<file path="config.mk">
export PLATFORM = asap7
export DESIGN_NAME = alu_issue
export DESIGN_NICKNAME = d
export VERILOG_FILES = /design/src/rtl/alu_issue.sv
export SDC_FILE = /design/constraint.sdc
export NUM_CORES = 1
export LEC_CHECK = 0
export BUFFER_PORTS_ARGS = -buffer_cell BUFx4_ASAP7_75t_R
export CAP_MARGIN = 40
export CORE_ASPECT_RATIO = 0.7
export CORE_UTILIZATION = 45
export CORNER = TC
export CTS_CLUSTER_SIZE = 25
export DETAILED_ROUTE_END_ITERATION = 6
export GPL_TIMING_DRIVEN = 1
export PLACE_DENSITY = 0.86
export SLEW_MARGIN = 25
export SYNTH_ARGS = -nofsm -noshare
export SYNTH_HDL_FRONTEND = slang
export SYNTH_SLANG_ARGS = --single-unit
</file>
<file path="constraint.sdc">
# times in ps, capacitances in fF
create_clock -name clk -period 215 [get_ports clk]
set_input_delay 43 -clock clk [delete_from_list [all_inputs] [get_ports clk]]
set_output_delay 43 -clock clk [all_outputs]
set_load 5 [all_outputs]
</file>
<file path="src/rtl/alu_issue.sv">
// alu_issue: registered issue/capture front-end for the combinational alu.
// Accepts one request per transaction (IDLE -> EXEC -> RESP), drives the
// registered opcode/operands to the alu, captures alu_f one cycle later and
// holds the result until the consumer takes it.
// Optional feature: define ALU_ISSUE_DZ_GUARD_EN to substitute an all-ones
// result and raise out_dz on a divide by zero.
module alu_issue #(
    parameter int DATA_WIDTH = 16
) (
    input  logic                  clk,
    input  logic                  rst_n,
    input  logic                  in_valid,
    output logic                  in_ready,
    input  logic [2:0]            in_oc,
    input  logic [DATA_WIDTH-1:0] in_a,
    input  logic [DATA_WIDTH-1:0] in_b,
    output logic [2:0]            alu_oc,
    output logic [DATA_WIDTH-1:0] alu_a,
    output logic [DATA_WIDTH-1:0] alu_b,
    input  logic [DATA_WIDTH-1:0] alu_f,
    output logic                  out_valid,
    input  logic                  out_ready,
    output logic [DATA_WIDTH-1:0] out_f,
    output logic                  out_zero,
    output logic                  out_dz,
    output logic [7:0]            op_count
);

    localparam logic [2:0] OC_DIV = 3'b011;

    typedef enum logic [1:0] {
        IDLE = 2'd0,
        EXEC = 2'd1,
        RESP = 2'd2
    } state_t;

    state_t state;

    // Ready depends on state only, so there is no path from out_ready.
    assign in_ready = (state == IDLE);

`ifdef ALU_ISSUE_DZ_GUARD_EN
    logic dz_hit;
    assign dz_hit = (alu_oc == OC_DIV) && (alu_b == '0);

    // Divide-by-zero flag, updated only when a result is captured.
    always_ff @(posedge clk or negedge rst_n) begin
        if (!rst_n) begin
            out_dz <= 1'b0;
        end else if (state == EXEC) begin
            out_dz <= dz_hit;
        end
    end
`else
    logic dz_hit;
    assign dz_hit = 1'b0;
    assign out_dz = 1'b0;
`endif

    // Transaction FSM: issue registers, result capture and completion count.
    always_ff @(posedge clk or negedge rst_n) begin
        if (!rst_n) begin
            state     <= IDLE;
            alu_oc    <= '0;
            alu_a     <= '0;
            alu_b     <= '0;
            out_f     <= '0;
            out_zero  <= 1'b0;
            out_valid <= 1'b0;
            op_count  <= '0;
        end else begin
            case (state)
                IDLE: begin
                    if (in_valid) begin
                        alu_oc <= in_oc;
                        alu_a  <= in_a;
                        alu_b  <= in_b;
                        state  <= EXEC;
                    end
                end
                EXEC: begin
                    // A guarded divide by zero never looks at alu_f.
                    if (dz_hit) begin
                        out_f    <= '1;
                        out_zero <= 1'b0;
                    end else begin
                        out_f    <= alu_f;
                        out_zero <= (alu_f == '0);
                    end
                    out_valid <= 1'b1;
                    state     <= RESP;
                end
                RESP: begin
                    if (out_ready) begin
                        out_valid <= 1'b0;
                        op_count  <= op_count + 8'd1;
                        state     <= IDLE;
                    end
                end
                default: state <= IDLE;
            endcase
        end
    end

endmodule

</file>
==> results.txt, run 1 <==
----------------------------------------------------
[Final layout]
  Area used by multi-input combinational logic ... 12.5 sq um
  Final standard cell area without fillers ... 65.2 sq um
  Fill cells ... 375
  Antenna Cells ... 0
  Proportion of layout cells with a drive suffix above 1 ... 41.6%
  Storage element area ... 23.9 sq um
  Final nets ... 572
  Non-Filler Instances ... 578
  Synth-to-layout area growth ... 63.2%

[Power]
  Proportion of power drawn by flip-flops and latches ... 27.7%
  Clock Power Share ... 11.6%
  Net switching share of the total power ... 39.0%
  Static Leakage ... 50.4 nW
  Reported net switching power ... 0.943 mW
  Cell Pwr Density ... 37,100 nW/um^2
  Peak supply drop ... 18,000 uV
  Cell Int Power ... 1.48 mW
  Overall power after layout ... 2.42 mW
  Combinational group share of total power ... 60.8%

[Placed design]
  HPWL after DPL ... 684 microns
  Weighted congestion reported at the end of routability-driven placement ... 0.537
  Setup WS pre-CTS ... -20.4 ps
  Post-Place Cells ... 507
  IO buf count ... 116
  Placed Area ... 56.4 sq um

[Job]
  Max Cap Violations ... 0

[Setup path]
  Endpoint arrival time on the critical path ... 191 ps
  Slowest Stage Delay on Critical Path ... 65 ps
  WP data required ... 172 ps
  Setup Crit Path Kind ... flip-flop to output port
  Crit end category ... output port
  Maximum fanout along the worst path ... 3
  CP startpoint kind ... flip-flop
  Crit path max-delay cell type ... DFFASRHQNx1_ASAP7_75t_R
  Chain of cells forming the critical path ... BUFx3 -> AND2x4 -> BUFx6f

[Routing]
  Via-to-Cell Ratio ... 5.95
  Drt initial violations ... 31
  Number of routed nets with antenna violations ... 0
  Via total after detailed routing ... 3,440
  Total Routed Length ... 1.03 mm
  Routed length per placed instance ... 1.78 microns
  First-pass detailed-route iteration total ... 2
  Wire length on M2 ... 340 microns
  Remaining DRCs ... 0
  Routed length on M4 ... 122 microns
  Sum of M3 wire segment lengths after detailed routing ... 497 microns

[Clock tree]
  Number of buffers inserted during clock tree synthesis ... 9
  Clk sinks ... 63
  Clock input transition at the sequential cells of the worst setup and hold paths ... 22 ps
  TritonCTS clock tree ... done
  Total of hold buffers inserted after clock tree synthesis ... 0
  Max Buffers Root-to-Sink ... 2
  H-tree lvl count ... 3
  Insertion delay of the later-clocked pin in the worst-skew pair ... 60 ps
  CTS Root Cell ... BUFx4_ASAP7_75t_R

[STA]
  Headroom to the max-slew limit ... 45.0%
  RSZ-0062 raised after global routing ... true
  Highest attainable clock frequency ... 4270 MHz
  Setup skew after layout ... 3.60 ps
  Share of the clock period used by the worst path ... 109%
  Max-slew violations ... 0
  Post-route worst hold slack ... -2.20 ps
  Min cycle time layout ... 234 ps
  Final hold viol count ... 3
  Worst-margin pin slew ... 176 ps
  Endpoints failing setup ... 11
  Minimum setup slack in the final design ... -19.3 ps

[Synthesis]
  YS warnings ... 1
  Dominant cell by count in the synthesized netlist ... INVx1_ASAP7_75t_R
  Post-synth design cell area ... 40.0 sq um
  Top cells by instance count after synthesis ... INVx1_ASAP7_75t_R, DFFASRHQNx1_ASAP7_75t_R, AO21x1_ASAP7_75t_R, NOR2x1_ASAP7_75t_R, AND3x1_ASAP7_75t_R
  Share of the synthesized area in the top cell type ... 59.8%
  Portion of the post-synthesis area used by sequential elements ... 59.8%
  Primary FF master, synth ... DFFASRHQNx1_ASAP7_75t_R
  Post-Syn Area per Cell ... 0.146 sq um
  Number of distinct standard cells referenced by the synthesized netlist ... 18
  Synth Instances ... 274
  Cell accounting for the most synthesized area ... DFFASRHQNx1_ASAP7_75t_R
  Number of synthesized register bits ... 63
  Ranking of synthesized cells by area ... DFFASRHQNx1_ASAP7_75t_R, AO21x1_ASAP7_75t_R, NOR2x1_ASAP7_75t_R
  Share of synthesized flip-flops with an asynchronous set or reset ... 100%

[Global route]
  GRT Total Usage ... 8.85%
  Maximum number of pins on one net before global-route repair ... 64
  Via count of the first global-routing pass ... 3,100
  First-pass GRT wire length ... 1.47 mm
  Grt total ovfl ... 0

[Status]
  Violations in the final reports ... negative hold slack, negative setup slack
  Status ... finished, violations left

[Floorplan]
  Core area ... 84.9 sq um
  Floorplan die height ... 9.88 microns
  Num rows ... 28
  Number of top-level design ports ... 118
  Starting density of the core ... 47.1%
  Die outline area ... 131 sq um
  Die span in x ... 13.3 microns

[Min path]
  Kind of path behind the tightest hold check ... primary input to async pin

----------------------------------------------------
layer usage:
metal	track usage (%)	vias up	share of wire (%)
M3	16.7	299	48
M4	3.70	77	12
M6	0	0	0
M1	-	1260	-
M7	0	-	0
M5	4.51	0	6.4
M2	18.9	1804	33
registers in the layout (all words and copies together), names as in the netlist:
signal and cells:
op_count 8, alu_a 16, alu_oc 3, alu_b 16
out_f 16, state 2, out_valid 1, out_zero 1
cells in the final DEF, fill, tap and decap left out:
master                   netlist  layout
BUFx3_ASAP7_75t_R              0      62
AO21x1_ASAP7_75t_R            52      52
AND2x2_ASAP7_75t_R             5       4
NAND2x1_ASAP7_75t_R            2       2
BUFx4f_ASAP7_75t_R             0      28
NOR2x1_ASAP7_75t_R            35      35
AND3x4_ASAP7_75t_R             0       2
OAI21x1_ASAP7_75t_R            2       2
INVx3_ASAP7_75t_R              0       3
OR4x1_ASAP7_75t_R              2       2
AND3x1_ASAP7_75t_R            18      16
BUFx6f_ASAP7_75t_R             0      17
AND2x4_ASAP7_75t_R             0       1
BUFx8_ASAP7_75t_R              0       1
BUFx16f_ASAP7_75t_R            0       1
BUFx4_ASAP7_75t_R              0      83
INVx2_ASAP7_75t_R              0       5
TIELOx1_ASAP7_75t_R            1       1
XNOR2x2_ASAP7_75t_R            3       3
BUFx2_ASAP7_75t_R             14       2
DFFASRHQNx1_ASAP7_75t_R       63      63
BUFx12f_ASAP7_75t_R            0       2
AOI21x1_ASAP7_75t_R            1       1
TIEHIx1_ASAP7_75t_R            1      63
OR5x1_ASAP7_75t_R              5       5
OAI22x1_ASAP7_75t_R            1       1
BUFx10_ASAP7_75t_R             0       3
OR3x1_ASAP7_75t_R              3       3
XNOR2x1_ASAP7_75t_R            2       2
INVx1_ASAP7_75t_R             64      57
area by class of cell:
type / instances / area share (%)
sequential: 63 / 36.6
timing repair buffer: 184 / 30.0
multi-input combinational: 131 / 19.1
inverter: 64 / 4.49
tie: 64 / 4.29
clock buffer: 15 / 2.84
tap: 56 / 2.50
clock inverter: 1 / 0.112
power by group through the flow:
stage | clock [mW] | sequential [mW] | combinational [mW]
2_1_floorplan | 0 | 0.686 | 0.735
3_3_place_gp | 0 | 0.692 | 1.12
3_5_place_dp | 0 | 0.694 | 1.14
4_1_cts | 0.282 | 0.676 | 1.27
5_1_grt | 0.294 | 0.678 | 1.52
6_report | 0.280 | 0.670 | 1.47
path summary, 6_finish.rpt:
check                              end  cells after the start  slack, ps         from
setup / recovery              in_ready                      3        -19     state[0]
hold / removal             op_count[7]                      1         -2        rst_n
setup reg to reg           op_count[5]                      5        -17  op_count[0]
hold reg to reg              out_valid                      1         58    out_valid
max in group asynchronous     alu_a[3]                      1        161        rst_n
min in group clk             alu_a[14]                      2          8     in_a[14]
per-stage QoR:
step / TNS, ps / utilization (%)
final: -113 / 76.8
after global routing: -179 / 76.8
after CTS: -90.5 / 71.7
after detailed placement: -83.8 / 66.5
after global placement: -58.0 / 66.5
after floorplan: -67.6 / -
kinds of logic (layout without fill, tap and decap cells):
| logic type | count (synthesis) | in the layout | share of synthesized area, % |
|---|---|---|---|
| flip-flops | 63 | 63 | 59.8 |
| other | 2 | 64 | 0.219 |
| buffers and inverters | 78 | 264 | 9.56 |
| AO/OA/AOI/OAI | 56 | 56 | 12.6 |
| AND/OR/NAND/NOR | 70 | 70 | 15.8 |
| XOR/XNOR | 5 | 5 | 2.08 |
worst max-delay path: cells and delay by family (launching register included):
kind	cells	cell delay, ps
buf+inv	2	46
flops	1	65
simple gates	1	19
timing repair:
item,CTS,global route
gates resized for setup,28,57
pin swaps,3,3
endpoints found under the hold margin,0,0
endpoints found under the setup margin,29,108
cloned,0,2
setup buffers,22,31
Note: power is estimated with default switching activity, not from simulation.
==> run 2: changes to the inputs <==
==> constraint.sdc (replaced) <==
# times in ps, capacitances in fF
create_clock -name clk -period 215 [get_ports clk]
set_input_delay 10.75 -clock clk [delete_from_list [all_inputs] [get_ports clk]]
set_output_delay 10.75 -clock clk [all_outputs]
set_load 5 [all_outputs]
==> results.txt, run 2 (synthesized netlist as in run 1, its figures left out) <==
----------------------------------------------------
[Placed design]
  Placed Area ... 56.4 sq um
  HPWL after DPL ... 665 microns
  IO buf count ... 116
  Weighted congestion reported at the end of routability-driven placement ... 0.553
  Post-Place Cells ... 506
  Setup WS pre-CTS ... -19.7 ps

[Clock tree]
  CTS Root Cell ... BUFx4_ASAP7_75t_R
  Clk sinks ... 63
  Max Buffers Root-to-Sink ... 2
  Number of buffers inserted during clock tree synthesis ... 9
  H-tree lvl count ... 3
  TritonCTS clock tree ... done
  Clock input transition at the sequential cells of the worst setup and hold paths ... 22 ps
  Insertion delay of the later-clocked pin in the worst-skew pair ... 59 ps

[Routing]
  Routed length on M4 ... 101 microns
  Number of routed nets with antenna violations ... 0
  Via total after detailed routing ... 3,534
  Routed length per placed instance ... 1.62 microns
  Wire length on M2 ... 334 microns
  Remaining DRCs ... 0
  Sum of M3 wire segment lengths after detailed routing ... 503 microns
  Via-to-Cell Ratio ... 5.67
  First-pass detailed-route iteration total ... 3
  Total Routed Length ... 1.01 mm
  Drt initial violations ... 56

[Global route]
  Grt total ovfl ... 0
  Via count of the first global-routing pass ... 3,490
  GRT Total Usage ... 9.70%
  First-pass GRT wire length ... 1.64 mm
  Maximum number of pins on one net before global-route repair ... 64

[Final layout]
  Non-Filler Instances ... 623
  Final nets ... 617
  Largest registers ... alu_a (16), alu_b (16), out_f (16)
  Fill cells ... 359
  Most common library cell in the layout ignoring fill and taps ... BUFx4_ASAP7_75t_R
  Most frequent cells in the layout ... BUFx4_ASAP7_75t_R, BUFx2_ASAP7_75t_R, DFFASRHQNx1_ASAP7_75t_R, TIEHIx1_ASAP7_75t_R, INVx1_ASAP7_75t_R
  Proportion of layout cells with a drive suffix above 1 ... 45.5%
  Final standard cell area without fillers ... 66.5 sq um
  Antenna Cells ... 0
  Synth-to-layout area growth ... 66.3%

[Floorplan]
  Die span in x ... 13.3 microns
  Starting density of the core ... 47.1%
  Num rows ... 28
  Floorplan die height ... 9.88 microns
  Core area ... 84.9 sq um
  Die outline area ... 131 sq um
  Number of top-level design ports ... 118

[Setup path]
  Worst setup path endpoint ... op_count[7]
  Crit Reg-Reg Startpoint ... op_count[1]
  Setup Crit Path Kind ... flip-flop to flip-flop
  Crit end category ... flip-flop
  WP data required ... 260 ps
  Destination of the worst register-to-register timing path ... op_count[7]
  Crit path launch ... op_count[1]
  Maximum fanout along the worst path ... 4
  CP startpoint kind ... flip-flop
  Worst reg2reg path depth ... 4
  Endpoint arrival time on the critical path ... 284 ps
  Worst reg-to-reg setup slack ... -24 ps

[STA]
  Minimum setup slack in the final design ... -23.6 ps
  Headroom to the max-slew limit ... 69.0%
  Highest attainable clock frequency ... 4190 MHz
  Max-slew violations ... 0
  Endpoints failing setup ... 8
  Setup skew after layout ... 2.86 ps
  Summed negative setup slack over all endpoints ... -71.9 ps
  Min cycle time layout ... 239 ps
  Worst-margin pin slew ... 99.1 ps
  Share of the clock period used by the worst path ... 111%
  Final hold viol count ... 0
  RSZ-0062 raised after global routing ... true

[Power]
  Peak supply drop ... 16,600 uV
  Net switching share of the total power ... 40.0%
  Clock Power Share ... 12.8%
  Overall power after layout ... 2.19 mW
  Cell Pwr Density ... 33,000 nW/um^2
  Reported net switching power ... 0.876 mW
  Cell Int Power ... 1.31 mW
  Proportion of power drawn by flip-flops and latches ... 31.4%
  Combinational group share of total power ... 55.8%
  Static Leakage ... 49.0 nW

[Min path]
  Launch point of the worst hold path ... alu_f[7]
  Depth of the worst hold-timing path ... 4
  Kind of path behind the tightest hold check ... primary input to flip-flop

[Status]
  Status ... finished, violations left
  Violations in the final reports ... negative setup slack

[Job]
  Max Cap Violations ... 0

----------------------------------------------------
-- run 2: area by class of cell --
cell class,count,area [sq um],share of cell area (%)
flip-flops and latches,63,23.9,35.9
repair buffers,229,21.1,31.7
multi-input cells,131,12.3,18.5
inverters,64,2.83,4.26
tie cells,64,2.80,4.21
clock buffers,15,1.85,2.79
well taps,56,1.63,2.46
clock inverters,1,0.0729,0.110
-- run 2: worst min-delay path by stage --
| stage | endpoint |
|---|---|
| after global routing | out_zero |
| after global placement | alu_oc[1] |
| after floorplan | alu_a[0] |
| after detailed placement | alu_b[7] |
| final | out_zero |
| after CTS | out_zero |
-- run 2: worst max-delay path: stages (launching register included) --
cell,delay [ps]
DFFASRHQNx1_ASAP7_75t_R,65
OR3x1_ASAP7_75t_R,34
OR5x1_ASAP7_75t_R,59
OR4x1_ASAP7_75t_R,48
XNOR2x1_ASAP7_75t_R,15
-- run 2: per-stage QoR --
| stage | hold slack, ps | util, % |
|---|---|---|
| floorplan | -10.4 | - |
| global placement | 42.9 | 66.4 |
| detailed placement | 43.3 | 66.4 |
| CTS | 0.605 | 77.5 |
| global route | 0.0541 | 78.3 |
| finish | 0.970 | 78.3 |
-- run 2: routing by layer --
metal  part of all wire, %  GRT usage [%]  up-vias
M7                       0              0        -
M1                       -              -     1353
M2                      33           19.6     1821
M4                      10           3.22       81
M5                     7.1           4.93        0
M3                      50           19.9      279
M6                       0              0        0
-- run 2: timing repair --
action	in CTS	in global routing
pin swaps	2	4
endpoints found under the setup margin	16	56
cloned	0	1
setup buffers	2	2
hold endpoints to repair	117	1
hold buffers	95	1
-- run 2: power groups by stage --
| stage | sequential (mW) | clock [mW] | combinational, mW |
|---|---|---|---|
| floorplan | 0.686 | 0 | 0.735 |
| global placement | 0.692 | 0 | 1.12 |
| detailed placement | 0.695 | 0 | 1.14 |
| CTS | 0.687 | 0.281 | 1.19 |
| global route | 0.697 | 0.292 | 1.27 |
| finish | 0.688 | 0.280 | 1.22 |
==> run 3: changes to the inputs <==
--- a/config.mk
+++ b/config.mk
@@ -14,6 +14,7 @@
 export DETAILED_ROUTE_END_ITERATION = 6
 export GPL_TIMING_DRIVEN = 1
 export PLACE_DENSITY = 0.86
+export RECOVER_POWER = 25
 export SLEW_MARGIN = 25
 export SYNTH_ARGS = -nofsm -noshare
 export SYNTH_HDL_FRONTEND = slang
==> results.txt, run 3 (synthesized netlist as in run 1, its figures left out) <==
----------------------------------------------------
[Final layout]
  Most frequent cells in the layout ... BUFx4_ASAP7_75t_R, BUFx2_ASAP7_75t_R, DFFASRHQNx1_ASAP7_75t_R, TIEHIx1_ASAP7_75t_R, INVx1_ASAP7_75t_R
  Synth-to-layout area growth ... 66.1%
  Most common library cell in the layout ignoring fill and taps ... BUFx4_ASAP7_75t_R
  Final core area utilization ... 78.2%
  Antenna Cells ... 0
  Final nets ... 617
  Fill cells ... 361
  Final standard cell area without fillers ... 66.4 sq um
  Largest registers ... alu_a (16), alu_b (16), out_f (16)
  Proportion of layout cells with a drive suffix above 1 ... 45.5%

[Floorplan]
  Core area ... 84.9 sq um
  Number of top-level design ports ... 118
  Die span in x ... 13.3 microns
  Die outline area ... 131 sq um
  Num rows ... 28
  Starting density of the core ... 47.1%
  Floorplan die height ... 9.88 microns

[Min path]
  Kind of path behind the tightest hold check ... primary input to flip-flop
  Depth of the worst hold-timing path ... 4

[Routing]
  Via total after detailed routing ... 3,570
  Number of routed nets with antenna violations ... 0
  First-pass detailed-route iteration total ... 4
  Total Routed Length ... 1.02 mm
  Drt initial violations ... 60
  Routed length per placed instance ... 1.63 microns
  Remaining DRCs ... 0
  Via-to-Cell Ratio ... 5.73

[STA]
  Worst-margin pin slew ... 286 ps
  Share of the clock period used by the worst path ... 110%
  Max-slew violations ... 0
  Final hold viol count ... 0
  Setup skew after layout ... 3.09 ps
  Endpoints failing setup ... 10
  RSZ-0062 raised after global routing ... true
  Headroom to the max-slew limit ... 10.7%
  Min cycle time layout ... 238 ps
  Minimum setup slack in the final design ... -22.5 ps
  Highest attainable clock frequency ... 4210 MHz

[Clock tree]
  Clk sinks ... 63
  CTS Root Cell ... BUFx4_ASAP7_75t_R
  Number of buffers inserted during clock tree synthesis ... 9
  Insertion delay of the later-clocked pin in the worst-skew pair ... 60 ps
  TritonCTS clock tree ... done
  H-tree lvl count ... 3
  Max Buffers Root-to-Sink ... 2
  Clock input transition at the sequential cells of the worst setup and hold paths ... 22 ps

[Setup path]
  Worst reg2reg path depth ... 4
  Crit end category ... flip-flop
  Maximum fanout along the worst path ... 4
  WP data required ... 260 ps
  CP startpoint kind ... flip-flop
  Setup Crit Path Kind ... flip-flop to flip-flop
  Endpoint arrival time on the critical path ... 283 ps
  Worst reg-to-reg setup slack ... -23 ps

[Power]
  Cell Pwr Density ... 33,000 nW/um^2
  Peak supply drop ... 16,600 uV
  Overall power after layout ... 2.19 mW
  Static Leakage ... 48.8 nW

[Global route]
  Grt total ovfl ... 0
  Maximum number of pins on one net before global-route repair ... 64
  GRT Total Usage ... 9.70%
  First-pass GRT wire length ... 1.64 mm
  Via count of the first global-routing pass ... 3,490

[Placed design]
  Weighted congestion reported at the end of routability-driven placement ... 0.553
  HPWL after DPL ... 665 microns
  Placed Area ... 56.4 sq um
  IO buf count ... 116
  Setup WS pre-CTS ... -19.7 ps

[Job]
  Max Cap Violations ... 0

[Status]
  Violations in the final reports ... negative setup slack
  Status ... finished, violations left

----------------------------------------------------
## run 3: through the flow
stage | hold slack (ps) | std cells | setup TNS [ps]
after floorplan | -10.4 | 336 | -67.6
after global placement | 42.9 | 506 | -20.0
after detailed placement | 43.3 | 506 | -53.9
after CTS | 0.605 | 619 | -55.5
after global routing | 0.0541 | 623 | -96.9
final | 1.12 | 623 | -74.0
## run 3: routing by layer
layer	wire, microns	global-route usage, %	share of wire [%]	vias to the layer above
M3	509	19.9	50	293
M7	0	0	0	-
M1	-	-	-	1353
M2	331	19.6	33	1842
M5	72	4.93	7.1	0
M4	102	3.22	10	82
M6	0	0	0	0
## run 3: power by group
part | internal, mW | switching, mW | total [mW]
Combinational | 0.576 | 0.646 | 1.22
Sequential | 0.579 | 0.110 | 0.688
Clock | 0.159 | 0.120 | 0.280
## run 3: worst paths after layout
check                             from           to
max in group asynchronous        rst_n     alu_a[1]
min                           alu_f[4]     out_zero
min reg2reg                  out_valid    out_valid
min in group asynchronous        rst_n  op_count[2]
max                        op_count[1]  op_count[7]
max reg2reg                op_count[1]  op_count[7]
## run 3: final cells by class
| cell class | count | area [sq um] | area share, % |
|---|---|---|---|
| Clock inverter | 1 | 0.0729 | 0.110 |
| Tie cell | 64 | 2.80 | 4.22 |
| Inverter | 64 | 2.83 | 4.26 |
| Clock buffer | 15 | 1.85 | 2.79 |
| Timing Repair Buffer | 229 | 21.0 | 31.6 |
| Tap cell | 56 | 1.63 | 2.46 |
| Multi-Input combinational cell | 131 | 12.3 | 18.6 |
| Sequential cell | 63 | 23.9 | 36.0 |
## run 3: worst max-delay path: stages (launching register included)
cell and delay (ps):
DFFASRHQNx1_ASAP7_75t_R 65, OR3x1_ASAP7_75t_R 34, OR5x1_ASAP7_75t_R 58, OR4x1_ASAP7_75t_R 48, XNOR2x1_ASAP7_75t_R 15
## run 3: what timing repair did
action,in CTS,in global routing
hold buffers,95,1
setup buffers,2,2
pin swaps,2,4
gates cloned,0,1
hold endpoints to repair,117,1
endpoints found under the setup margin,16,56
